--- src/rtl/draw_sequence_datapath.sv ---
// draw_sequence_datapath
//   Walks elementSeq (filled by the sort-sequence stage) and renders each element
//   as a vertical bar to the VGA plotter, one pixel per plot cycle. Bar i starts at
//   x = X0 + i*block_width, height (elementSeq[i]+1)*HEIGHT_STEP, bottom row BASE_Y-1.
//   Pixels are issued column-major, bottom-up.
//
//   Optional feature: define CLEAR_SCREEN_EN to black-fill the drawing area
//   (row-major, one pixel per cycle) before the first bar is drawn.
//
// Ports
//   clk, reset        clock, synchronous active-high reset
//   go_draw           start request, sampled in IDLE only
//   numElements       number of bars (0..31), latched at start
//   block_width       bar pitch in pixels, latched at start (0 treated as 1)
//   elementSeq_addr   elementSeq read address
//   elementSeq_out    elementSeq read data, valid 2 cycles after address change
//   x, y, colour      pixel coordinates and colour
//   plot              pixel write strobe
//   busy              high whenever not idle
//   draw_done         one-cycle pulse after the last pixel has been issued
module draw_sequence_datapath #(
  parameter logic [9:0] X0          = 10'd20,
  parameter logic [8:0] BASE_Y      = 9'd400,
  parameter logic [8:0] HEIGHT_STEP = 9'd8,
  parameter logic [2:0] BAR_COLOUR  = 3'b111
) (
  input  logic       clk,
  input  logic       reset,
  input  logic       go_draw,
  input  logic [4:0] numElements,
  input  logic [9:0] block_width,
  output logic [4:0] elementSeq_addr,
  input  logic [4:0] elementSeq_out,
  output logic [9:0] x,
  output logic [8:0] y,
  output logic [2:0] colour,
  output logic       plot,
  output logic       busy,
  output logic       draw_done
);

  typedef enum logic [2:0] {
    S_IDLE, S_CLEAR, S_FETCH, S_WAIT, S_DRAW, S_NEXT, S_DONE
  } state_t;

  state_t     state;
  logic [4:0] num_r;
  logic [9:0] bw_r;       // effective pitch (never 0)
  logic [9:0] last_col;   // last drawn column inside a bar
  logic [4:0] idx;
  logic [9:0] bar_x;      // X0 + idx*bw_r, accumulated instead of multiplied
  logic [8:0] h;
  logic [9:0] col;
  logic [8:0] row;
  logic       wait_cnt;

  logic [9:0] bw_eff_in;
  logic [9:0] last_col_in;

  always_comb begin
    bw_eff_in   = (block_width == '0) ? 10'd1 : block_width;
    // one-pixel gap on the right; widths 0..2 all leave a single column
    last_col_in = (block_width <= 10'd2) ? '0 : block_width - 10'd2;
  end

`ifdef CLEAR_SCREEN_EN
  logic [14:0] clr_w;
  logic [14:0] clr_cx;
  logic [7:0]  clr_cy;
`endif

  always_ff @(posedge clk) begin
    if (reset) begin
      state           <= S_IDLE;
      num_r           <= '0;
      bw_r            <= 10'd1;
      last_col        <= '0;
      idx             <= '0;
      bar_x           <= '0;
      h               <= '0;
      col             <= '0;
      row             <= '0;
      wait_cnt        <= 1'b0;
      elementSeq_addr <= '0;
      x               <= '0;
      y               <= '0;
      colour          <= '0;
      plot            <= 1'b0;
      busy            <= 1'b0;
      draw_done       <= 1'b0;
`ifdef CLEAR_SCREEN_EN
      clr_w           <= '0;
      clr_cx          <= '0;
      clr_cy          <= '0;
`endif
    end else begin
      plot      <= 1'b0;
      draw_done <= 1'b0;
      case (state)
        S_IDLE: begin
          busy <= 1'b0;
          if (go_draw) begin
            busy            <= 1'b1;
            num_r           <= numElements;
            bw_r            <= bw_eff_in;
            last_col        <= last_col_in;
            idx             <= '0;
            elementSeq_addr <= '0;
            bar_x           <= X0;
            if (numElements == '0) begin
              state <= S_DONE;
            end else begin
`ifdef CLEAR_SCREEN_EN
              clr_w  <= {10'd0, numElements} * {5'd0, bw_eff_in};
              clr_cx <= '0;
              clr_cy <= '0;
              x      <= X0;
              y      <= BASE_Y - 9'd256;
              colour <= '0;
              plot   <= 1'b1;
              state  <= S_CLEAR;
`else
              state  <= S_FETCH;
`endif
            end
          end
        end
`ifdef CLEAR_SCREEN_EN
        S_CLEAR: begin
          if (clr_cx == clr_w - 15'd1) begin
            if (clr_cy == 8'd255) begin
              state <= S_FETCH;
            end else begin
              clr_cx <= '0;
              clr_cy <= clr_cy + 8'd1;
              x      <= X0;
              y      <= y + 9'd1;
              plot   <= 1'b1;
            end
          end else begin
            clr_cx <= clr_cx + 15'd1;
            x      <= x + 10'd1;
            plot   <= 1'b1;
          end
        end
`endif
        S_FETCH: begin
          // address already presented on entry; give the RAM its two cycles
          wait_cnt <= 1'b0;
          state    <= S_WAIT;
        end
        S_WAIT: begin
          if (wait_cnt) begin
            h      <= ({4'd0, elementSeq_out} + 9'd1) * HEIGHT_STEP;
            col    <= '0;
            row    <= '0;
            x      <= bar_x;
            y      <= BASE_Y - 9'd1;
            colour <= BAR_COLOUR;
            plot   <= 1'b1;
            state  <= S_DRAW;
          end else begin
            wait_cnt <= 1'b1;
          end
        end
        S_DRAW: begin
          // x/y already hold the pixel being plotted; decide the next one
          if (row == h - 9'd1) begin
            if (col == last_col) begin
              state <= S_NEXT;
            end else begin
              col  <= col + 10'd1;
              row  <= '0;
              x    <= x + 10'd1;
              y    <= BASE_Y - 9'd1;
              plot <= 1'b1;
            end
          end else begin
            row  <= row + 9'd1;
            y    <= y - 9'd1;
            plot <= 1'b1;
          end
        end
        S_NEXT: begin
          if (idx == num_r - 5'd1) begin
            state <= S_DONE;
          end else begin
            idx             <= idx + 5'd1;
            elementSeq_addr <= idx + 5'd1;
            bar_x           <= bar_x + bw_r;
            state           <= S_FETCH;
          end
        end
        S_DONE: begin
          draw_done <= 1'b1;
          busy      <= 1'b0;
          state     <= S_IDLE;
        end
        default: state <= S_IDLE;
      endcase
    end
  end

endmodule

--- config.mk ---
export PLATFORM = ihp-sg13g2
export DESIGN_NAME = draw_sequence_datapath
export DESIGN_NICKNAME = d
export VERILOG_FILES = /design/src/rtl/draw_sequence_datapath.sv
export SDC_FILE = /design/constraint.sdc
export NUM_CORES = 1
export LEC_CHECK = 0
export BUFFER_PORTS_ARGS = -buffer_cell sg13g2_buf_2
export CORE_MARGIN = 30
export CORE_UTILIZATION = 29
export DETAILED_ROUTE_END_ITERATION = 10
export SKIP_CTS_REPAIR_TIMING = 1
export SLEW_MARGIN = 20
export SYNTH_ARGS = -nofsm -noshare
export SYNTH_HDL_FRONTEND = slang
export SYNTH_SLANG_ARGS = --single-unit
--- constraint.sdc ---
create_clock -name clk -period 2.2 [get_ports clk]
set_input_delay 0.55 -clock clk [delete_from_list [all_inputs] [get_ports clk]]
set_output_delay 0.55 -clock clk [all_outputs]
set_load 0.01 [all_outputs]
# Word level (Yosys, flattened, before mapping)

Index checks and enable logic that the tools add are counted.

Register bits: 92
Input bits: 23
Output and inout port bits: 30
Word-level logic and storage cells: 94

$add $sub $neg: 10
Order comparisons: 1
Equality and inequality tests: 15
Mux-type cells: 39
Reductions and logical operators: 13

Operators with widths:

| operator                | number |
|---|---|
| $mux W10                | 10 |
| $pmux W10 S2            | 3 |
| $mux W9                 | 6 |
| $pmux W9 S2             | 2 |
| $add A10 B1 Y10 const B | 2 |
| $mux W3                 | 6 |
| $sub A9 B1 Y9 const B   | 2 |
| $pmux W3 S5             | 1 |
| $ne A2 B2 Y1 const B    | 6 |
| $add A10 B10 Y10        | 1 |
| $eq A10 B10 Y1          | 1 |
| $le A10 B2 Y1 const B   | 1 |
| $logic_not A10 Y1       | 1 |
| $mux W5                 | 2 |
| $pmux W5 S2             | 1 |
| $sub A10 B2 Y10 const B | 1 |
| $add A9 B1 Y9 const B   | 1 |
| $eq A3 B3 Y1 const B    | 3 |
| $eq A9 B9 Y1            | 1 |
| $reduce_and A4 Y1       | 2 |
| $reduce_bool A2 Y1      | 4 |
| $add A5 B1 Y6 const B   | 1 |
| $eq A3 B2 Y1 const B    | 2 |
| $pmux W1 S2             | 3 |
| 9 further kinds         | 15 |

# Longest topological paths before layout

Gate-level depths: netlist of run 1.

Depth in word-level cells: 4
Gate-level depth with buffers: 11
Gate-level depth less buffers: 8

# Least setup slack after synthesis of run 1

Ideal clock, no wire load.

Kind: input to register
Start: input port block_width[1]
End: register last_col[8]
Library setup time: 0.122 ns
Data arrival time: 1.597 ns
Data required time: 2.078 ns
Setup slack: 0.480 ns
Cell stages on the path: 9
Buffers on the path: 1
Path through: buf_4 nor3_1 nor2b_1 nor2b_1 nor2b_1 nor2b_1 xor2_1 a22oi_1 nor2_1

Word-level cells in the longest chain between the ends: 2

RTL lines:

| element                                          | RTL line | source |
|---|---|---|
| start, declared                                  | 31       | `input logic [9:0] block_width,` |
| $sub A10 B2 Y10 or $le A10 B2 Y1 (tied branches) | 63       | `last_col_in = (block_width <= 10'd2) ? '0 : block_width - 10'd2;` |
| $mux W10 *                                       | 63       |  |
| end signal, assigned                             | 106      | `last_col <= last_col_in;` |
| end, declared                                    | 49       | `logic [9:0] last_col;` |

Every way passes the cells marked *; elsewhere a longest branch is shown, timed or not.
A chain may end at the register's enable or synchronous reset.

# Worst setup path after layout of run 1

Start: register state[2]
End: register bar_x[9]

Word-level cells in the longest chain between the ends: 3

RTL lines:

| element                                                      | RTL line | source |
|---|---|---|
| start, declared                                              | 46       | `state_t state;` |
| start signal, assigned                                       | 74       | `state <= S_IDLE;` |
| start signal, assigned                                       | 111      | `state <= S_DONE;` |
| start signal, assigned                                       | 123      | `state <= S_FETCH;` |
| $eq A3 B3 Y1 or $logic_not A3 Y1 (tied branches)             | 99       | `case (state)` |
| $ne A2 B2 Y1 (no line) or $reduce_bool A2 Y1 (tied branches) | --       |  |
| $reduce_and A3 Y1 (no line)                                  | --       |  |
| end signal, assigned                                         | 190      | `bar_x <= bar_x + bw_r;` |
| end, declared                                                | 51       | `logic [9:0] bar_x;` |

Parallel ways exist; a longest one is shown, timed or not.

==> flow_summary.json, run 1 <==
{
  "routed_wl_um": 20500,
  "cp_slowest_cell": "a221oi_1",
  "yosys.area.top_type": "dfrbpq_1",
  "cts_made_buffers": 17,
  "ys_types": 35,
  "synth_compound_area_share_pct": 14.4,
  "skew_ps": 6.80,
  "final_layout_size_suffix_gt1_share_pct": 9.52,
  "critical_path_arrival_ps": 2010,
  "r2r_slack_ps": 360,
  "fin_crit_ps": 1840,
  "ctsHtreeMaxLevel": 4,
  "grt_pass1_wl_um": 32100,
  "maxCapViolCount": 0,
  "avgRoutedWirePerCell_um": 24.3,
  "max_stage_delay_ps": 350,
  "maxSlewHeadroom_pct": 83.9,
  "detail-route-antenna-nets": 0,
  "ys.warnings.count": 1,
  "clkLatencyLatePin_ps": 300,
  "power.density_mw_per_mm2": 366,
  "ys_top_cells_by_area": "dfrbpq_1 (44%), a21oi_1 (5.7%), nor2_1 (4.9%)",
  "nets": 861,
  "rows": 49,
  "tap_cells": 0,
  "fill_cells": 2262,
  "crit_required_ps": 2370,
  "die_width_um": 248,
  "status": "complete, but fails checks",
  "antenna_found_initial": 0,
  "grt_start_max_net_pins": 17,
  "crit_type": "reg -> reg",
  "io_pins": 53,
  "startpoint_type": "register",
  "core_area_mm2": 0.0347,
  "drv_fanout": 1,
  "seqPwrFrac_pct": 54.8,
  "clk_path_buf_depth": 2,
  "yosys.area_share.simple_pct": 27.3,
  "gp_congestion": 0.496,
  "synth_area_mm2": 0.0102,
  "hold_class": "reg -> reg",
  "leakagePower_uw": 1.47,
  "ff_latch_area_mm2": 0.00451,
  "clock-root-buffer": "buf_8",
  "gr-usage-all-layers_pct": 4.51,
  "setup_violations": 0,
  "dieArea_mm2": 0.0613,
  "portBuffers": 52,
  "cts.sinks": 92,
  "end_kind": "register",
  "worst-path-max-fanout": 8,
  "final.period_utilization_pct": 83.7,
  "area_growth_pct": 17.3,
  "fin_setup_tns_ps": 0,
  "violations": "max-fanout violations",
  "post-route-util_pct": 34.6,
  "crit_chain": "inv_1 > nor2_1 > nand2_1 > a221oi_1 > nand2b_1 > buf_1 > nor4_1 > o21ai_1 > nand4_1",
  "synthFlopType": "dfrbpq_1",
  "comb_power_share_pct": 8.3,
  "first_iter_violations": 119,
  "dr.pass1.iters": 4,
  "final_cell_mix": "dfrbpq_1 (92), tiehi (92), nor2_1 (69)",
  "clk_pin_slew_ps": 30,
  "synthMuxAreaShare_pct": 0.711,
  "design_power_total_uw": 4390,
  "antenna_cells": 0,
  "place_hpwl_um": 16300,
  "swShare_pct": 18.2,
  "netlist_instances": 680,
  "rr_startpoint": "state[2]",
  "viasPerCell": 5.76,
  "dr_total_vias": 4836,
  "die_h_um": 248,
  "synth_comb_area_leader": "simple AND/OR/NAND/NOR gates",
  "fmax_mhz": 543,
  "drc": 0,
  "hold_viol_final": 0,
  "final_area_mm2": 0.0120,
  "start_util_pct": 29.5,
  "grt_pass1_vias": 4974,
  "multi_input_area_mm2": 0.00507,
  "synth-seq-cells": 92,
  "power.internal_uw": 3590,
  "hold_ws_ps": 303,
  "rsz0062_at_grt": "false",
  "avgSynthCellArea_um2": 15.0,
  "cts_tree": "built",
  "switchingPower_uw": 797,
  "dpl_cell_area_mm2": 0.0112,
  "final_max_slew_viol_count": 0,
  "startpoint": "state[2]",
  "worst_pin_slew_ps": 404,
  "ir_drop_uv": 4340,
  "yosysSeqAreaShare_pct": 44.1,
  "synthXorXnorAreaFrac_pct": 7.25,
  "grt-ovfl-total": 0,
  "power.share.clock_pct": 36.9,
  "hold_path_startpoint": "row[2]",
  "synth_top_area_share_pct": 44.1
}
metal layers:
layer | vias to the layer above | wire length (um) | global-route usage (%)
Metal1 | 2632 | - | -
Metal2 | 2100 | 10900 | 10.9
Metal3 | 102 | 9000 | 7.52
Metal4 | 2 | 599 | 0
Metal5 | - | 1 | 0
final cells by class:
class                      count  share of cell area (%)
clock inverter                 4                   0.182
multi-input combinational    508                    42.3
sequential                    92                    37.6
inverter                      30                    1.36
timing repair buffer          97                    6.71
clock buffer                  17                    6.25
tie                           92                    5.57
flip-flops by register name, indices dropped and copies added, names as in the netlist:
signal / cells
bw_r: 10
row: 9
last_col: 10
colour: 1
y: 9
num_r: 5
h: 6
x: 10
col: 10
busy: 1
draw_done: 1
bar_x: 10
wait_cnt: 1
state: 3
idx: 5
plot: 1
stage by stage:
step	cells	worst slack [ps]
after global routing	840	205
final	840	359
after floorplan	771	480
after CTS	840	378
after global placement	819	363
after detailed placement	819	356
path summary, 6_finish.rpt:
check	to	cells past startpoint
hold / removal	row[2]	2
hold reg to reg	row[2]	2
setup reg to reg	bar_x[9]	9
setup / recovery	bar_x[9]	9
power groups by stage:
| stage | logic [uW] | registers (uW) | clock network (uW) |
|---|---|---|---|
| 6_report | 364 | 2400 | 1620 |
| 5_1_grt | 414 | 2410 | 1710 |
| 4_1_cts | 365 | 2400 | 1650 |
| 3_5_place_dp | 363 | 2430 | 0 |
| 3_3_place_gp | 360 | 2420 | 0 |
| 2_1_floorplan | 269 | 2410 | 0 |
logic make-up after synthesis:
family | count (synthesis)
xor+xnor | 51
mux | 4
buf+inv | 79
other cells | 1
simple gates | 307
flops | 92
compound gates | 146
Yosys cell counts, types with 14 or more instances:
master / instances
buf_1: 34
xnor2_1: 22
a22oi_1: 21
dfrbpq_1: 92
and2_1: 27
nand2_1: 57
a221oi_1: 15
nor2_1: 69
inv_1: 30
nand3b_1: 14
xor2_1: 29
nand3_1: 22
a21oi_1: 64
nor2b_1: 16
o21ai_1: 38
nand2b_1: 19
nor3_1: 27
worst max-delay path, delay by kind of cell (launching register included):
family | cells | cell delay [ps]
AND/OR/NAND/NOR | 5 | 710
AO/OA/AOI/OAI | 2 | 450
buffers and inverters | 2 | 320
flip-flops | 1 | 240
Note: power is estimated with default switching activity, not from simulation.
==> run 2: changes to the inputs <==
Clock period 2.2 ns to 1.8 ns, I/O delays scaled along.
==> run 2 against run 1 <==
Against the previous run: the run still ends with max-fanout violations unresolved; via count increased by 2.4%; maximum frequency rose by 9.3%; final area rose by 2.0%; clock skew down 1.9 ps; total power rose by 23%; sequential power up 23%; combinational power rose by 29%; core utilization rose by 0.69 points; first-iteration DRC count is 92% higher; flip-flop and latch count stayed put; cell count grew 2.9%; non-clock buffer count increased by 24; largest power group unchanged.
==> flow_summary.json, run 2 (synthesized netlist as in run 1, its figures left out) <==
{
  "status": "complete, but fails checks",
  "violations": "max-fanout violations",
  "maxCapViolCount": 0,
  "skew_ps": 4.92,
  "hold_class": "reg -> reg",
  "antenna_cells": 0,
  "final.period_utilization_pct": 93.6,
  "startpoint": "col[2]",
  "crit_required_ps": 1980,
  "detail-route-antenna-nets": 0,
  "design_power_total_uw": 5400,
  "worst-path-max-fanout": 7,
  "core_area_mm2": 0.0347,
  "rr_startpoint": "col[2]",
  "antenna_found_initial": 0,
  "clk_path_buf_depth": 2,
  "max_stage_delay_ps": 210,
  "hold_viol_final": 0,
  "cts_made_buffers": 17,
  "cts_tree": "built",
  "area_growth_pct": 19.7,
  "gr-usage-all-layers_pct": 4.49,
  "ctsHtreeMaxLevel": 4,
  "clkLatencyLatePin_ps": 300,
  "hold_path_startpoint": "bw_r[7]",
  "cp_slowest_cell": "dfrbpq_1",
  "die_h_um": 248,
  "wl_metal2_um": 10700,
  "crit_type": "reg -> reg",
  "post-route-util_pct": 35.2,
  "portBuffers": 52,
  "crit_chain": "xor2_1 > nor4_1 > nand4_1 > buf_4 > a21oi_1 > buf_1 > a21o_1 > buf_8 > a21o_1 > a22oi_1 > nor2_1",
  "die_width_um": 248,
  "grt-ovfl-total": 0,
  "final_cell_mix": "dfrbpq_1 (92), tiehi (92), nor2_1 (69)",
  "avgRoutedWirePerCell_um": 23.6,
  "worst_pin_slew_ps": 381,
  "metal4_length_um": 372,
  "end_kind": "register",
  "place_hpwl_um": 16200,
  "leakagePower_uw": 1.46,
  "first_iter_violations": 228,
  "maxSlewHeadroom_pct": 84.8,
  "ir_drop_uv": 8790,
  "power.density_mw_per_mm2": 441,
  "viasPerCell": 5.73,
  "tap_cells": 0,
  "gp_congestion": 0.494,
  "grt_pass1_wl_um": 32100,
  "grt_pass1_vias": 5062,
  "clock-root-buffer": "buf_8",
  "crit_top_cell": "a21o_1",
  "critical_path_arrival_ps": 1860,
  "dr_total_vias": 4952,
  "drv_fanout": 1,
  "rows": 49,
  "drc": 0,
  "start_util_pct": 29.5,
  "clk_pin_slew_ps": 30,
  "startpoint_type": "register",
  "dr.pass1.iters": 4,
  "io_pins": 53,
  "cts.sinks": 92,
  "dr.max_layer_used": "Metal4",
  "wl_metal3_um": 9370,
  "routed_wl_um": 20400,
  "dieArea_mm2": 0.0613,
  "final_layout_size_suffix_gt1_share_pct": 10.3,
  "setup_violations": 0,
  "final_max_slew_viol_count": 0,
  "fin_crit_ps": 1690,
  "fmax_mhz": 593,
  "nets": 885,
  "grt_start_max_net_pins": 17
}
## run 2: metal layers
layer	up-vias	track usage, %
Metal2	2191	10.6
Metal4	0	0.0282
Metal1	2676	-
Metal3	85	7.62
Metal5	-	0
## run 2: area by class of cell
class | count | area, um2
Fill cell | 2239 | 22500
Multi-Input combinational cell | 508 | 5080
Tie cell | 92 | 668
Timing Repair Buffer | 121 | 1030
Inverter | 30 | 163
Clock buffer | 17 | 749
Sequential cell | 92 | 4510
Clock inverter | 4 | 21.8
## run 2: worst max-delay path: cells and delay by family (launching register included)
kind / cells / cell delay [ps]
AOI/OAI and AO/OA: 4 / 440
xor gates and xnor gates: 1 / 110
buffers and inverters: 3 / 390
DFF: 1 / 210
and+or+nand+nor: 3 / 410
## run 2: path summary, 6_finish.rpt
| check | endpoint | slack (ps) | cells after the start |
|---|---|---|---|
| max reg2reg | x[2] | 110 | 11 |
| max | x[2] | 110 | 11 |
| min reg2reg | bw_r[7] | 300 | 2 |
| min | bw_r[7] | 300 | 2 |
## run 2: metrics by stage
stage,cells,hold WS (ps),worst slack [ps],instance area (um2),setup TNS [ps]
2_1_floorplan,771,275,180,10900,0
3_3_place_gp,838,289,43.0,11400,0
3_5_place_dp,838,293,45.7,11400,0
4_1_cts,859,302,20.6,12200,0
5_1_grt,864,315,-38.6,12200,-57.7
6_report,864,305,115,12200,0
## run 2: power by group
part           internal [uW]  switching (uW)
logic                    191             280
clock network           1340             650
registers               2880            58.6
==> run 3: changes to the inputs <==
Settings changed: CELL_PAD_IN_SITES_DETAIL_PLACEMENT from default to 0, CELL_PAD_IN_SITES_GLOBAL_PLACEMENT from default to 1, CORE_MARGIN 30 to 25, PLACE_DENSITY_LB_ADDON from default to 0.1.
==> run 3 against run 2 <==
Against the previous run: the run still ends with max-fanout violations unresolved; worst setup slack better by 33 ps; routed wire length up 7.0%; cell count down 0.23%; flip-flop and latch count unchanged; critical path depth down 1; final area down 0.36%; critical path type unchanged; critical endpoint is now bar_x[2].
==> flow_summary.json, run 3 (synthesized netlist as in run 1, its figures left out) <==
{
  "status": "complete, but fails checks",
  "violations": "max-fanout violations",
  "metal4_length_um": 235,
  "ctsHtreeMaxLevel": 4,
  "crit_required_ps": 1980,
  "dp_slack_ps": 35.9,
  "power.density_mw_per_mm2": 444,
  "design_power_total_uw": 5410,
  "worst_pin_slew_ps": 372,
  "dr_total_vias": 4873,
  "routed_wl_um": 21900,
  "gr-usage-all-layers_pct": 5.12,
  "dieArea_mm2": 0.0565,
  "cts_tree": "built",
  "grt_start_max_net_pins": 17,
  "drv_fanout": 1,
  "wl_metal3_um": 10100,
  "antenna_cells": 0,
  "place_hpwl_um": 17600,
  "viasPerCell": 5.65,
  "start_util_pct": 29.5,
  "drc": 0,
  "gp_congestion": 0.494,
  "core_area_mm2": 0.0347,
  "crit_type": "reg -> reg",
  "hold_viol_final": 0,
  "clkLatencyLatePin_ps": 300,
  "end_kind": "register",
  "setup_violations": 0,
  "first_iter_violations": 178,
  "final_layout_size_suffix_gt1_share_pct": 10.8,
  "leakagePower_uw": 1.45,
  "clk_path_buf_depth": 2,
  "clk_pin_slew_ps": 30,
  "clock-root-buffer": "buf_8",
  "fmax_mhz": 605,
  "final_cell_mix": "dfrbpq_1 (92), tiehi (92), nor2_1 (69)",
  "grt-ovfl-total": 0,
  "nets": 883,
  "rows": 49,
  "area_growth_pct": 19.2,
  "die_h_um": 238,
  "ir_drop_uv": 5450,
  "hold_class": "reg -> reg",
  "cts_made_buffers": 17,
  "layoutNonFillerInstCount": 862,
  "critical_path_arrival_ps": 1830,
  "startpoint_type": "register",
  "wl_metal2_um": 11600,
  "dr.pass1.iters": 4,
  "die_width_um": 238,
  "placed_cells_incl_taps": 837,
  "skew_ps": 10.3,
  "portBuffers": 52,
  "cts.sinks": 92,
  "post-route-util_pct": 35.1,
  "maxSlewHeadroom_pct": 85.2,
  "setup_slack_ps": 148,
  "rsz0062_at_grt": "false",
  "maxCapViolCount": 0,
  "avgRoutedWirePerCell_um": 25.4,
  "tap_cells": 0,
  "grt_pass1_wl_um": 33800,
  "detail-route-antenna-nets": 0,
  "fin_crit_ps": 1650,
  "worst-path-max-fanout": 5,
  "io_pins": 53,
  "antenna_found_initial": 0,
  "final.period_utilization_pct": 91.8,
  "fin_setup_tns_ps": 0,
  "grt_pass1_vias": 5097,
  "final_max_slew_viol_count": 0
}
==> run 3: changes by cell type in the layout (fill, tap and decap cells not counted), sizes merged <==
cell,change
buf,-2
==> run 3: report_power, final <==
part / switching (uW) / internal, uW
sequential: 62.3 / 2880
clock: 655 / 1340
combinational: 282 / 190
total: 999 / 4400
==> run 3: worst max-delay path, stage by stage (launching register included) <==
cell and delay (ps):
dfrbpq_1 220, xnor2_1 140, mux2_1 150, nand3b_1 80, a221oi_1 290, buf_2 160
nand2b_1 160, buf_2 140, o21ai_1 70, nand2_1 40, and2_1 80
==> run 3: per-layer routing <==
layer | vias to the layer above | track usage (%) | share of wire [%]
Metal5 | - | 0 | 0
Metal4 | 0 | 0 | 1.1
Metal2 | 2157 | 12.2 | 53
Metal1 | 2676 | - | -
Metal3 | 40 | 8.65 | 46
==> run 3: path summary, 6_finish.rpt <==
path	startpoint	end	slack, ps	depth (start not counted)
hold / removal	row[2]	row[2]	310	2
setup / recovery	idx[2]	bar_x[2]	150	10
hold reg to reg	row[2]	row[2]	310	2
setup reg to reg	idx[2]	bar_x[2]	150	10
==> run 3: per-stage QoR <==
step,cell area (um2),hold slack [ps]
floorplan,10900,275
global placement,11400,295
detailed placement,11400,303
CTS,12100,308
global route,12200,316
finish,12200,312
==> run 3: layout make-up <==
type                    instances  area, um2
multi-input cells             508       5070
repair buffers                119        998
flip-flops and latches         92       4510
tie cells                      92        668
fillers                      2305      22500
clock buffers                  17        749
inverters                      30        163
clock inverters                 4       21.8
